## config.mk

```make
export PLATFORM = asap7
export DESIGN_NAME = ni_inject_routing_buf_flat
export DESIGN_NICKNAME = d
export VERILOG_FILES = /design/src/rtl/ni_inject_routing_buf_if.sv /design/src/rtl/ni_inject_routing_buf.sv /design/src/flat_wrapper.sv
export SDC_FILE = /design/constraint.sdc
export NUM_CORES = 1
export LEC_CHECK = 0
export BUFFER_PORTS_ARGS = -buffer_cell BUFx2_ASAP7_75t_R
export CAP_MARGIN = 20
export CORE_ASPECT_RATIO = 0.5
export CORE_MARGIN = 1
export CORE_UTILIZATION = 48
export CORNER = BC
export DETAILED_ROUTE_END_ITERATION = 8
export MAX_ROUTING_LAYER = M5
export PLACE_DENSITY = 0.72
export SLEW_MARGIN = 20
export SYNTH_ARGS = -nofsm -noshare
export SYNTH_HDL_FRONTEND = slang
export SYNTH_SLANG_ARGS = --single-unit
```

## constraint.sdc

```tcl
# times in ps, capacitances in fF
create_clock -name clk -period 270 [get_ports clk]
set_clock_uncertainty 10 [all_clocks]
set_input_delay 27 -clock clk [delete_from_list [all_inputs] [get_ports clk]]
set_output_delay 27 -clock clk [all_outputs]
set_load 2 [all_outputs]
```

## src/rtl/ni_inject_routing_buf_if.sv

```systemverilog
// Purpose : handshake/bus bundle between the NI packetiser/allocators and the
//           injection routing buffer.
// Ports   : master = packetiser + VA/SA side (drives flits and grants),
//           slave  = ni_inject_routing_buf (drives head flit, requests, status).
interface ni_inject_routing_buf_if #(
  parameter int FLIT_SIZE      = 64,
  parameter int FLIT_TYPE_SIZE = 2,
  parameter int NUM_VC         = 2
);
  // Packetiser -> buffer
  logic                      Req;
  logic [FLIT_SIZE-1:0]      Flit;
  logic [FLIT_TYPE_SIZE-1:0] FlitType;
  logic                      BroadcastFlit;
  logic                      Avail;

  // Allocator handshakes
  logic [NUM_VC-1:0]         Request_VA_L;
  logic [NUM_VC-1:0]         Grant_VA_FromL;
  logic [NUM_VC-1:0]         Request_SA_L;
  logic [NUM_VC-1:0]         Grant_SA_FromL;

  // Head flit towards the crossbar
  logic [FLIT_SIZE-1:0]      FlitOut;
  logic [FLIT_TYPE_SIZE-1:0] FlitTypeOut;
  logic                      BroadcastFlitL;
  logic [NUM_VC-1:0]         VcOut;

  // Sticky error flags
  logic                      Overflow;
  logic                      ProtoErr;

  modport master (
    output Req, Flit, FlitType, BroadcastFlit, Grant_VA_FromL, Grant_SA_FromL,
    input  Avail, Request_VA_L, Request_SA_L, FlitOut, FlitTypeOut,
           BroadcastFlitL, VcOut, Overflow, ProtoErr
  );

  modport slave (
    input  Req, Flit, FlitType, BroadcastFlit, Grant_VA_FromL, Grant_SA_FromL,
    output Avail, Request_VA_L, Request_SA_L, FlitOut, FlitTypeOut,
           BroadcastFlitL, VcOut, Overflow, ProtoErr
  );
endinterface

```

## src/rtl/ni_inject_routing_buf.sv

```systemverilog
// Purpose : NI injection routing stage; DEPTH-flit FIFO, one VA arbitration per
//           packet, one SA request per flit on the held VC.
// Latency : push at edge t -> head at t+1; header into empty FIFO requests VA in t+1;
//           SA grant in cycle k pops at edge k+1.
// Backpr. : Avail = FIFO not full (registered only); Req while full is dropped
//           and flagged in sticky Overflow.
// Ports   : clk, rst_p (sync active-high), bus (slave modport): Req/Flit/FlitType/
//           BroadcastFlit in, Avail out; Request/Grant VA and SA per VC; head flit
//           FlitOut/FlitTypeOut/BroadcastFlitL, VcOut; sticky Overflow, ProtoErr.
module ni_inject_routing_buf #(
  parameter int ID             = 0,
  parameter int FLIT_SIZE      = 64,
  parameter int FLIT_TYPE_SIZE = 2,
  parameter int NUM_VC         = 2,
  parameter int DEPTH          = 4
) (
  input  logic                    clk,
  input  logic                    rst_p,
  ni_inject_routing_buf_if.slave  bus
);

  localparam int PW = $clog2(DEPTH);
  localparam int CW = PW + 1;
  localparam logic [CW-1:0] FULL_CNT = CW'(DEPTH);

  // Flit type encodings, matching `header/`body/`tail/`header_tail in net_common.h
  localparam logic [FLIT_TYPE_SIZE-1:0] FT_HEADER      = FLIT_TYPE_SIZE'(0);
  localparam logic [FLIT_TYPE_SIZE-1:0] FT_BODY        = FLIT_TYPE_SIZE'(1);
  localparam logic [FLIT_TYPE_SIZE-1:0] FT_TAIL        = FLIT_TYPE_SIZE'(2);
  localparam logic [FLIT_TYPE_SIZE-1:0] FT_HEADER_TAIL = FLIT_TYPE_SIZE'(3);

  // The node ID is informational only; the named block makes a negative ID
  // visible in the elaborated hierarchy without affecting logic.
  if (ID < 0) begin : g_negative_node_id
  end

  typedef struct packed {
    logic [FLIT_SIZE-1:0]      flit;
    logic [FLIT_TYPE_SIZE-1:0] typ;
    logic                      bc;
  } entry_t;

  typedef enum logic [1:0] {
    IDLE    = 2'd0,
    VA_WAIT = 2'd1,
    ACTIVE  = 2'd2
  } state_t;

  entry_t            mem [DEPTH];
  logic [PW-1:0]     wr_ptr, rd_ptr, rd_ptr_p1;
  logic [CW-1:0]     count, count_n;
  state_t            state, state_n;
  logic [NUM_VC-1:0] vc, vc_n;
  logic              overflow, proto_err;

  entry_t            head;
  logic              empty, full, push, pop, proto_set;
  logic [NUM_VC-1:0] grant_vc;
  logic [NUM_VC-1:0] req_va, req_sa;
  logic              nxt_hdr;

  function automatic logic is_hdr(input logic [FLIT_TYPE_SIZE-1:0] t);
    return (t == FT_HEADER) || (t == FT_HEADER_TAIL);
  endfunction

  function automatic logic is_tail(input logic [FLIT_TYPE_SIZE-1:0] t);
    return (t == FT_TAIL) || (t == FT_HEADER_TAIL);
  endfunction

  // Lowest set bit, one-hot (zero if none set).
  function automatic logic [NUM_VC-1:0] lowest_bit(input logic [NUM_VC-1:0] v);
    logic [NUM_VC-1:0] r;
    r = '0;
    for (int i = NUM_VC - 1; i >= 0; i--) begin
      if (v[i]) begin
        r    = '0;
        r[i] = 1'b1;
      end
    end
    return r;
  endfunction

  assign head      = mem[rd_ptr];
  assign rd_ptr_p1 = rd_ptr + PW'(1);
  assign empty     = (count == '0);
  assign full      = (count == FULL_CNT);
  assign push      = bus.Req && !full;

  // Requests and pop decision for the current state.
  always_comb begin
    req_va    = '0;
    req_sa    = '0;
    pop       = 1'b0;
    proto_set = 1'b0;
    grant_vc  = lowest_bit(bus.Grant_VA_FromL);
    unique case (state)
      IDLE: begin
        // A non-header at the head of an unallocated FIFO is discarded.
        if (!empty && !is_hdr(head.typ)) begin
          pop       = 1'b1;
          proto_set = 1'b1;
        end
      end
      VA_WAIT: begin
        if (|bus.Grant_VA_FromL) begin
          // Request drops in the grant cycle; SA is requested on the new VC at once.
          req_sa = grant_vc;
          pop    = |(bus.Grant_SA_FromL & grant_vc);
        end else begin
          req_va = '1;
        end
      end
      ACTIVE: begin
        if (!empty) begin
          req_sa = vc;
          pop    = |(bus.Grant_SA_FromL & vc);
        end
      end
      default: ;
    endcase
  end

  // Whether the flit at the head after this edge will be a header; lets a
  // following packet request VA in the first cycle it sits at the head.
  always_comb begin
    nxt_hdr = 1'b0;
    if (pop) begin
      if (count > CW'(1)) begin
        nxt_hdr = is_hdr(mem[rd_ptr_p1].typ);
      end else if (push) begin
        nxt_hdr = is_hdr(bus.FlitType);
      end
    end else if (empty && push) begin
      nxt_hdr = is_hdr(bus.FlitType);
    end
  end

  // Next state and VC assignment.
  always_comb begin
    state_n = state;
    vc_n    = vc;
    unique case (state)
      IDLE: begin
        if (!empty) begin
          if (is_hdr(head.typ)) state_n = VA_WAIT;
        end else if (nxt_hdr) begin
          state_n = VA_WAIT;
        end
      end
      VA_WAIT: begin
        if (|bus.Grant_VA_FromL) begin
          vc_n    = grant_vc;
          state_n = ACTIVE;
        end
      end
      ACTIVE: ;
      default: state_n = IDLE;
    endcase
    // End of packet: release the VC (a header_tail popped in the VA grant
    // cycle therefore never shows a VC).
    if (pop && state != IDLE && is_tail(head.typ)) begin
      vc_n    = '0;
      state_n = nxt_hdr ? VA_WAIT : IDLE;
    end
  end

  always_comb begin
    count_n = count;
    unique case ({push, pop})
      2'b10:   count_n = count + CW'(1);
      2'b01:   count_n = count - CW'(1);
      default: count_n = count;
    endcase
  end

  always_ff @(posedge clk) begin
    if (rst_p) begin
      for (int i = 0; i < DEPTH; i++) mem[i] <= '0;
    end else if (push) begin
      mem[wr_ptr] <= '{flit: bus.Flit, typ: bus.FlitType, bc: bus.BroadcastFlit};
    end
  end

  always_ff @(posedge clk) begin
    if (rst_p) begin
      wr_ptr    <= '0;
      rd_ptr    <= '0;
      count     <= '0;
      state     <= IDLE;
      vc        <= '0;
      overflow  <= 1'b0;
      proto_err <= 1'b0;
    end else begin
      if (push) wr_ptr <= wr_ptr + PW'(1);
      if (pop)  rd_ptr <= rd_ptr_p1;
      count <= count_n;
      state <= state_n;
      vc    <= vc_n;
      if (bus.Req && full) overflow  <= 1'b1;
      if (proto_set)       proto_err <= 1'b1;
    end
  end

  assign bus.Avail          = !full;
  assign bus.Request_VA_L   = req_va;
  assign bus.Request_SA_L   = req_sa;
  assign bus.FlitOut        = head.flit;
  assign bus.FlitTypeOut    = head.typ;
  assign bus.BroadcastFlitL = head.bc;
  assign bus.VcOut          = vc;
  assign bus.Overflow       = overflow;
  assign bus.ProtoErr       = proto_err;

endmodule
```

## src/flat_wrapper.sv

```systemverilog
// flat-port wrapper written by rule: the top's interface ports become plain ports
module ni_inject_routing_buf_flat 
#(
  parameter int ID             = 0,
  parameter int FLIT_SIZE      = 64,
  parameter int FLIT_TYPE_SIZE = 2,
  parameter int NUM_VC         = 2,
  parameter int DEPTH          = 4
)
  (clk, rst_p, bus_Req, bus_Flit, bus_FlitType, bus_BroadcastFlit, bus_Grant_VA_FromL, bus_Grant_SA_FromL, bus_Avail, bus_Request_VA_L, bus_Request_SA_L, bus_FlitOut, bus_FlitTypeOut, bus_BroadcastFlitL, bus_VcOut, bus_Overflow, bus_ProtoErr);
  ni_inject_routing_buf_if #(.FLIT_SIZE(FLIT_SIZE), .FLIT_TYPE_SIZE(FLIT_TYPE_SIZE), .NUM_VC(NUM_VC)) bus_i ();
  input  logic clk;
  input  logic rst_p;
  input wire logic [$bits(bus_i.Req)-1:0] bus_Req;
  input wire logic [$bits(bus_i.Flit)-1:0] bus_Flit;
  input wire logic [$bits(bus_i.FlitType)-1:0] bus_FlitType;
  input wire logic [$bits(bus_i.BroadcastFlit)-1:0] bus_BroadcastFlit;
  input wire logic [$bits(bus_i.Grant_VA_FromL)-1:0] bus_Grant_VA_FromL;
  input wire logic [$bits(bus_i.Grant_SA_FromL)-1:0] bus_Grant_SA_FromL;
  output wire logic [$bits(bus_i.Avail)-1:0] bus_Avail;
  output wire logic [$bits(bus_i.Request_VA_L)-1:0] bus_Request_VA_L;
  output wire logic [$bits(bus_i.Request_SA_L)-1:0] bus_Request_SA_L;
  output wire logic [$bits(bus_i.FlitOut)-1:0] bus_FlitOut;
  output wire logic [$bits(bus_i.FlitTypeOut)-1:0] bus_FlitTypeOut;
  output wire logic [$bits(bus_i.BroadcastFlitL)-1:0] bus_BroadcastFlitL;
  output wire logic [$bits(bus_i.VcOut)-1:0] bus_VcOut;
  output wire logic [$bits(bus_i.Overflow)-1:0] bus_Overflow;
  output wire logic [$bits(bus_i.ProtoErr)-1:0] bus_ProtoErr;
  assign bus_i.Req = bus_Req;
  assign bus_i.Flit = bus_Flit;
  assign bus_i.FlitType = bus_FlitType;
  assign bus_i.BroadcastFlit = bus_BroadcastFlit;
  assign bus_i.Grant_VA_FromL = bus_Grant_VA_FromL;
  assign bus_i.Grant_SA_FromL = bus_Grant_SA_FromL;
  assign bus_Avail = bus_i.Avail;
  assign bus_Request_VA_L = bus_i.Request_VA_L;
  assign bus_Request_SA_L = bus_i.Request_SA_L;
  assign bus_FlitOut = bus_i.FlitOut;
  assign bus_FlitTypeOut = bus_i.FlitTypeOut;
  assign bus_BroadcastFlitL = bus_i.BroadcastFlitL;
  assign bus_VcOut = bus_i.VcOut;
  assign bus_Overflow = bus_i.Overflow;
  assign bus_ProtoErr = bus_i.ProtoErr;
  ni_inject_routing_buf #(.ID(ID), .FLIT_SIZE(FLIT_SIZE), .FLIT_TYPE_SIZE(FLIT_TYPE_SIZE), .NUM_VC(NUM_VC), .DEPTH(DEPTH)) u_core (.clk(clk), .rst_p(rst_p), .bus(bus_i));
endmodule
```

Word-level counts from Yosys, hierarchy flattened
Memories as Yosys holds them, arrays and structs flattened. A register that Yosys moved wholly into a read port is not among the register bits.
Index checks and enable logic that the tools add are counted.
Widths: inputs -> output; s select.
{"block": "classes", "muxes": 34, "n_addsub": 4, "bitwise": 2, "eq_ne": 13, "magnitude_cmp": 1, "n_reduce_logical": 27}
{"operator": "$mux 67", "n": 1}
{"operator": "$reduce_or 67->1", "n": 1}
{"operator": "$mux 2", "n": 14}
{"operator": "$mux 1", "n": 15}
{"operator": "$eq 2x2->1 const B", "n": 6}
{"operator": "$logic_not 2->1", "n": 4}
{"operator": "$reduce_or 2->1", "n": 4}
{"operator": "$logic_and 1x1->1", "n": 6}
{"operator": "$pmux 2 s3", "n": 1}
{"operator": "$pmux 3 s2", "n": 1}
{"operator": "$add 2x1->2 const B", "n": 2}
{"operator": "$and 2x2->2", "n": 2}
{"operator": "$eq 2x1->1 const B", "n": 2}
{"operator": "$logic_or 1x1->1", "n": 4}
{"operator": "$ne 4x1->1 const B", "n": 1}
{"operator": "$ne 4x4->1 const B", "n": 1}
{"operator": "$pmux 2 s2", "n": 1}
{"operator": "$reduce_and 4->1", "n": 1}
{"operator": "$reduce_bool 2->1", "n": 2}
{"operator": "$add 3x1->3 const B", "n": 1}
{"operator": "$eq 3x3->1 const B", "n": 1}
{"operator": "$gt 3x1->1 const B", "n": 1}
{"operator": "$logic_not 1->1", "n": 3}
{"operator": "$logic_not 3->1", "n": 1}
{"operator": "5 further kinds", "n": 5}
{"block": "totals", "elab_cells": 89, "mem_count": 1, "ramBits": 268, "out_inout_bits": 76, "input_bits": 74, "regBits": 13}
{"memory": "u_core.mem", "depth": 4, "word_bits": 67, "rd": 2, "rd_ports_with_merged_regs": 1, "write_ports": 4, "line": "ni_inject_routing_buf.sv:49", "rtl": "entry_t mem [DEPTH];"}

Depth between registers and ports, before layout
Gate-level depths: netlist of the first run.
{"block": "depth", "ltp_word": 11, "ltp_mapped": 8}

Worst setup path before layout of the first run
No wires, ideal clock.
{"block": "synth_timing", "path_kind": "register to register", "start": "register u_core.count[0]", "end": "register u_core.count[1]", "slack_ps": 41.1, "period_less_slack_ps": 228.9, "required_time_ps": 244.9, "t_arrival_ps": 203.8, "path_stages_with_launch": 8, "path_cell_list": "DFFHQNx1 > NAND3x1 > AND3x2 > AO221x1 > AO31x2 > OR2x2 > AND3x1 > OA21x2"}
{"block": "synth_between", "elab_chain_cells": 7, "word_cells_on_any_way": 15, "cone_classes": "2 x add/sub; 3 x eq/ne; 4 x mux; 6 x reduce/logical"}
{"item": "start, declared", "line": "ni_inject_routing_buf.sv:51", "rtl": "logic [CW-1:0] count, count_n;"}
{"item": "start signal, assigned", "line": "ni_inject_routing_buf.sv:196", "rtl": "count <= count_n;"}
{"item": "$logic_not 3->1", "line": "ni_inject_routing_buf.sv:85", "rtl": "assign empty = (count == '0);"}
{"item": "$logic_not 1->1", "line": "ni_inject_routing_buf.sv:99", "rtl": "if (!empty && !is_hdr(head.typ)) begin"}
{"item": "$logic_and 1x1->1", "line": "ni_inject_routing_buf.sv:99"}
{"item": "$mux 1", "line": "ni_inject_routing_buf.sv:99"}
{"item": "$pmux 1 s3", "line": "ni_inject_routing_buf.sv:96", "rtl": "unique case (state)"}
{"item": "$eq 2x1->1 / $eq 2x2->1 (equally long branches)", "line": "ni_inject_routing_buf.sv:169", "rtl": "unique case ({push, pop})"}
{"item": "$pmux 3 s2 / $reduce_bool 2->1 (equally long branches)"}
Several ways; a longest one is shown, not always the timed one.
A chain may end at the register's enable or synchronous reset.

==> results of run 1 <==
==> metrics by stage <==
step	worst slack (ps)	hold WS (ps)	cells	total power, W
after CTS	-0.582	1.62	1962	0.00460
after floorplan	41.1	19.5	1459	0.00318
after detailed placement	21.3	34.9	1653	0.00344
after global placement	25.8	35.0	1653	0.00342
after global routing	-9.35	0.406	1974	0.00483
final	-1.17	2.12	1974	0.00470
==> cell usage after synthesis, types with 2 or more instances <==
cell type / number / area (sq um)
AND2x2: 12 / 1.05
AO21x1: 136 / 11.9
OAI21x1: 202 / 23.6
AO22x2: 51 / 7.44
NAND3x1: 2 / 0.321
AND5x1: 2 / 0.233
AOI21x1: 4 / 0.467
AND3x2: 2 / 0.204
AO32x1: 2 / 0.233
AO22x1: 16 / 2.10
XOR2x2: 2 / 0.321
NAND2x1: 78 / 6.82
AO211x2: 4 / 0.933
AOI211x1: 4 / 0.700
AND3x1: 6 / 0.525
XNOR2x2: 7 / 1.12
OR2x2: 67 / 5.86
NOR2x1: 4 / 0.350
BUFx6f: 11 / 1.60
INVx1: 150 / 6.56
OR3x2: 2 / 0.204
INVx2: 2 / 0.117
BUFx2: 85 / 6.20
OR4x1: 6 / 0.612
BUFx3: 32 / 2.80
OA21x2: 139 / 14.2
DFFHQNx1: 283 / 82.5
OA211x2: 71 / 8.28
OR3x1: 69 / 6.04
==> cell families (layout without fill, tap and decap cells) <==
kind of cell              after synthesis  after routing  share of synthesized area (%)
and+or+nand+nor                       253            253                           11.7
xor gates and xnor gates                9              9                          0.742
AOI/OAI and AO/OA                     632            632                           36.2
buffers and inverters                 282            666                           8.98
DFF                                   283            283                           42.4
==> area by class of cell <==
cell class                      count  share of cell area (%)
Sequential cell                   283                    35.2
Inverter                          153                    2.92
Timing Repair Buffer              489                    17.4
Tap cell                          131                    1.63
Clock buffer                       21                    2.11
Clock inverter                      3                   0.237
Multi-Input combinational cell    894                    40.5
==> power by group <==
group          internal [W]  total (W)  switching (W)
Sequential          0.00188    0.00203       0.000152
Combinational      0.000822    0.00160       0.000780
Clock              0.000510    0.00107       0.000559
Total               0.00321    0.00470        0.00149
==> critical path, cell delays in order, from the launching register on <==
cell and delay [ps]:
DFFHQNx3 54, BUFx12f 20, BUFx4f 26, OA211x2 27, AO21x1 18, BUFx2 16
==> sequential cells by signal, summed over array words and instances (netlist names), named ones only <==
name	count
u_core.mem	268
u_core.count	3
u_core.bus.VcOut	2
u_core.rd_ptr	2
u_core.state	2
u_core.wr_ptr	2
u_core.bus.Overflow	1
u_core.bus.ProtoErr	1
==> timing repair <==
item | 4_1_cts | 5_1_grt
hold buffers | 276 | 0
hold endpoints to repair | 273 | 0
setup buffers | 6 | 3
gates cloned | 3 | 9
pin swaps | 5 | 18
resized for setup | 33 | 73
endpoints found under the setup margin | 65 | 66
==> cell usage in the layout, fill, tap and decap left out, drive strengths merged <==
cell type and count:
AO31 1, AOI221 1, AND2 13, INV 155, NAND2 78, NOR2 4, XNOR2 7, AND3 8
BUF 510, XOR2 2, AO221 1, AOI211 4, DFFHQN 283, AND5 3, AO211 4, AND4 1
CKINVDC 1, AO21 136, AO32 2, OA21 139, OR4 6, OR3 71, AOI21 4, OA211 71
NAND3 2, OR2 67, OAI21 202, AO22 67
==> routing by layer <==
| layer | vias up | routed length, um |
|---|---|---|
| M6 | 0 | 0 |
| M4 | 174 | 308 |
| M7 | - | 0 |
| M1 | 5745 | - |
| M2 | 8039 | 1580 |
| M3 | 702 | 2260 |
| M5 | 0 | 158 |
==> worst paths after layout <==
path / end / slack (ps) / cells after the start
setup / recovery: bus_FlitOut[4] / -1 / 5
hold / removal: u_core.mem[1][2]$_SDFFCE_PN0P_ / 2 / 4
setup reg to reg: u_core.count[1]$_SDFFE_PP0P_ / 10 / 9
hold reg to reg: u_core.mem[3][54]$_DFFE_PP_ / 36 / 2
==> results.yml, run 1 <==
clock_network:
  clk_pin_slew_ps: 19
  cts-root-buf: "BUFx8"
  clock_sinks: 283
  cts_tree: "built"
  htreeDepth: 1
  clock_latency_ps: 66
  numCtsBuffers: 15
  clockBufferDepth: 3
power:
  power.density_nw_per_um2: 20100
  power_leakage_nw: 164
  vdd_drop_max_v: 0.00660
synthesis:
  syn_nets: 1533
  netlist_area_sq_um: 195
  ys.flop_type: "DFFHQNx1"
  synthDistinctLibCells: 37
  async_flop_share_pct: 0
  ys_seq_area_share_pct: 42.4
  syn_avg_cell_area_sq_um: 0.133
  synthCells: 1459
  yosysWarnings: 1
  ys_seq_elements: 283
die:
  die_h_um: 16.2
  rows: 52
  fp.dieW_um: 30.5
  coreArea_sq_um: 399
  top_level_ports: 150
  die_area_sq_um: 495
  start_util_pct: 48.8
global_route:
  grt_first_pass_wirelength_um: 6730
  overflow: 0
  gr-usage-m3_pct: 22.7
  grtUsageTotal_pct: 13.1
  grt-busiest-layer: "M3"
  grt_pass1_vias: 14300
  grtUsagem4_pct: 1.63
  grt_max_degree: 66
  grt_use_m2_pct: 21.8
worst_hold_path:
  holdCritPathClass: "primary input to register"
  hp-start: "rst_p"
timing:
  worst_slew_pin_slew_ps: 141
  tns_ps: -1.17
  setup_violations: 1
  period_needed_ps: 271
  setup_slack_ps: -1.17
  slew_headroom_pct: 55.9
  hold_violations: 0
  max_freq_ghz: 3.69
  period_share_pct: 100
  slew_violations: 0
  rsz0062_at_grt: "yes"
finish:
  nNetsFinal: 1910
  final_cell_area_sq_um: 234
  drive_gt1_share_pct: 48.0
  utilization_pct: 58.7
  fill_cells: 1934
  n_antenna_cell: 0
  seq_area_sq_um: 82.6
  area_growth_pct: 20.4
  multi_input_area_sq_um: 94.8
place:
  place_area_sq_um: 203
  port_buffers: 149
  place.gp.congestion: 0.589
  dp_hpwl_um: 2570
critical_path:
  critPathRequiredTime_ps: 233
  path_class: "register to output pin"
  crit_path_end_kind: "output pin"
  cp_data_arrival_time_ps: 234
  startpoint_type: "register"
  path_max_fanout: 18
routing:
  viasPerCell: 7.43
  num_vias: 14700
  antenna_left: 0
  drt-wirelength-per-cell_um: 2.18
  drt_first_iter_violations: 306
  drtPass1Iterations: 4
  drc: 0
  finalWirelength_um: 4310
outcome:
  violations: "negative setup slack"
  status: "finished, violations left"
flow_run:
  drv_cap: 0
(Power assumes the default switching activity.)
==> run 2: changes to the inputs <==
- BUFFER_PORTS_ARGS: -buffer_cell BUFx2_ASAP7_75t_R -> default
- DONT_BUFFER_PORTS: default -> 1
- PLACE_DENSITY: 0.72 -> 0.68
- REMOVE_ABC_BUFFERS: default -> 1
==> run 2 against run 1 <==
Compared with the run above:
- the run now ends clean
- sequential power is essentially flat
- die area is the same
- register-to-register slack lost 7 ps
- global-route usage grew 0.26 points
==> results.yml, run 2 (synthesized netlist as in run 1, its figures left out) <==
routing:
  m4WireLength_um: 418
  antenna_left: 0
  drt-wirelength-per-cell_um: 2.32
  finalWirelength_um: 4510
  drc: 0
  num_vias: 14800
  drtPass1Iterations: 4
  route.m3.wl_um: 2320
  drt_first_iter_violations: 274
  viasPerCell: 7.61
  m2_length_um: 1610
critical_path:
  path_buf_inv: 2
  slowest_stage: "DFFHQNx3"
  reg2reg_to: "u_core.mem[0][10]$_SDFFCE_PN0P_"
  rrSetupSlack_ps: 3
  r2r_start: "u_core.count[0]$_SDFFE_PP0P_"
  cp_data_arrival_time_ps: 232
  reg2reg_depth: 8
  path_delay_family: "compound AO/OA/AOI/OAI gates"
  path_class: "register to output pin"
  crit_chain: "BUFx12f, BUFx12f, OA211x2, AO21x1"
  startpoint_type: "register"
  cpPeakStageDelay_ps: 54
  crit_path_end_kind: "output pin"
  critPathRequiredTime_ps: 233
  crit_path_frequent_cell: "BUFx12f"
  path_max_fanout: 43
power:
  total_power_w: 0.00471
  power_frac_clock_pct: 25.4
  power.density_nw_per_um2: 20300
  vdd_drop_max_v: 0.00695
  p_sw_w: 0.00148
  power_leakage_nw: 160
  power_frac_seq_pct: 43.2
  power.internal_w: 0.00323
  swShare_pct: 31.4
  power_frac_comb_pct: 31.4
finish:
  final_common_cell: "BUFx2"
  drive_gt1_share_pct: 47.7
  nNetsFinal: 1876
  fill_cells: 1905
  largest_register_ff_count: 268
  area_growth_pct: 19.1
  multi_input_area_sq_um: 94.9
  reg_top3: "u_core.mem: 268 flops, u_core.count: 3 flops"
  top_register: "u_core.mem"
  seq_area_sq_um: 82.6
  n_antenna_cell: 0
  final_cell_mix: "401 x BUFx2, 281 x DFFHQNx1, 202 x OAI21x1"
global_route:
  overflow: 0
  grt_max_degree: 104
  grt_pass1_vias: 13400
  grt_first_pass_wirelength_um: 6740
  grtUsageTotal_pct: 13.4
die:
  die_h_um: 16.2
  fp.dieW_um: 30.5
  top_level_ports: 150
  rows: 52
  start_util_pct: 48.8
  coreArea_sq_um: 399
  die_area_sq_um: 495
place:
  place.gp.congestion: 0.586
  port_buffers: 0
  dp_hpwl_um: 2470
outcome:
  status: "completed"
timing:
  hold_violations: 0
  hold_slack_ps: 2.94
  rsz0062_at_grt: "yes"
  slew_violations: 0
  period_needed_ps: 269
  slew_headroom_pct: 30.8
  max_freq_ghz: 3.71
  period_share_pct: 99.7
  setup_violations: 0
  worst_slew_pin_slew_ps: 221
clock_network:
  clk_pin_slew_ps: 17
  clockBufferDepth: 3
  clock_sinks: 283
  htreeDepth: 1
  numCtsBuffers: 15
  cts-root-buf: "BUFx8"
  clock_latency_ps: 64
  cts_tree: "built"
worst_hold_path:
  hp-start: "bus_Flit[48]"
  hold_depth: 5
  holdPathEnd: "u_core.mem[3][51]$_DFFE_PP_"
  holdCritPathClass: "primary input to register"
flow_run:
  drv_cap: 0
-- run 2: cell types whose count changed in the layout (fill, tap and decap cells not counted), sizes merged --
cell	previous run	this run
INV	155	153
BUF	510	478
-- run 2: how the worst max path moves through the flow --
stage	depth (start not counted)	endpoint
after floorplan	7	u_core.count[1]$_SDFFE_PP0P_
after global placement	6	u_core.mem[0][17]$_SDFFCE_PN0P_
after detailed placement	6	u_core.mem[3][16]$_DFFE_PP_
after CTS	6	bus_FlitOut[49]
after global routing	6	bus_FlitOut[38]
final	4	bus_FlitOut[61]
-- run 2: cell type report --
| type | instances | area share, % |
|---|---|---|
| Clock inverter | 1 | 0.176 |
| Tap cell | 131 | 1.65 |
| Timing Repair Buffer | 455 | 16.0 |
| Inverter | 153 | 2.94 |
| Multi-Input combinational cell | 894 | 41.0 |
| Clock buffer | 23 | 2.61 |
| Sequential cell | 283 | 35.6 |
-- run 2: power by group through the flow --
stage | Combinational, W | Clock [W] | Sequential, W
finish | 0.00148 | 0.00119 | 0.00203
global route | 0.00154 | 0.00124 | 0.00204
CTS | 0.00137 | 0.00120 | 0.00204
detailed placement | 0.00118 | 0 | 0.00210
global placement | 0.00117 | 0 | 0.00209
floorplan | 0.00116 | 0 | 0.00216
-- run 2: worst register-to-register path, delay by kind of cell (launching register included) --
kind	cells	stage delay, ps
compound gates	1	16
buf+inv	3	59
flops	1	54
simple gates	4	125
-- run 2: per-stage QoR --
step | std cells | instance area (sq um) | setup TNS, ps | util (%) | setup slack [ps]
after floorplan | 1330 | 184 | -89435 | - | -652
after global placement | 1503 | 192 | 0 | 48.3 | 20.4
after detailed placement | 1503 | 192 | 0 | 48.3 | 21.0
after CTS | 1840 | 223 | 0 | 55.9 | 0.0572
after global routing | 1940 | 232 | -24.1 | 58.1 | -3.00
final | 1940 | 232 | 0 | 58.1 | 0.785
-- run 2: timing repair --
action / in CTS / in global routing
setup buffers: 4 / 1
hold buffers: 307 / 94
endpoints found under the setup margin: 65 / 62
gates cloned: 2 / 5
hold endpoints to repair: 274 / 123
pin swaps: 5 / 24
-- run 2: routing by layer --
layer	track usage, %	up-vias	part of all wire, %
M7	-	-	0
M6	-	0	0
M5	2.31	0	3.6
M4	1.87	163	9.3
M3	22.4	830	51
M2	22.9	8101	36
M1	-	5677	-
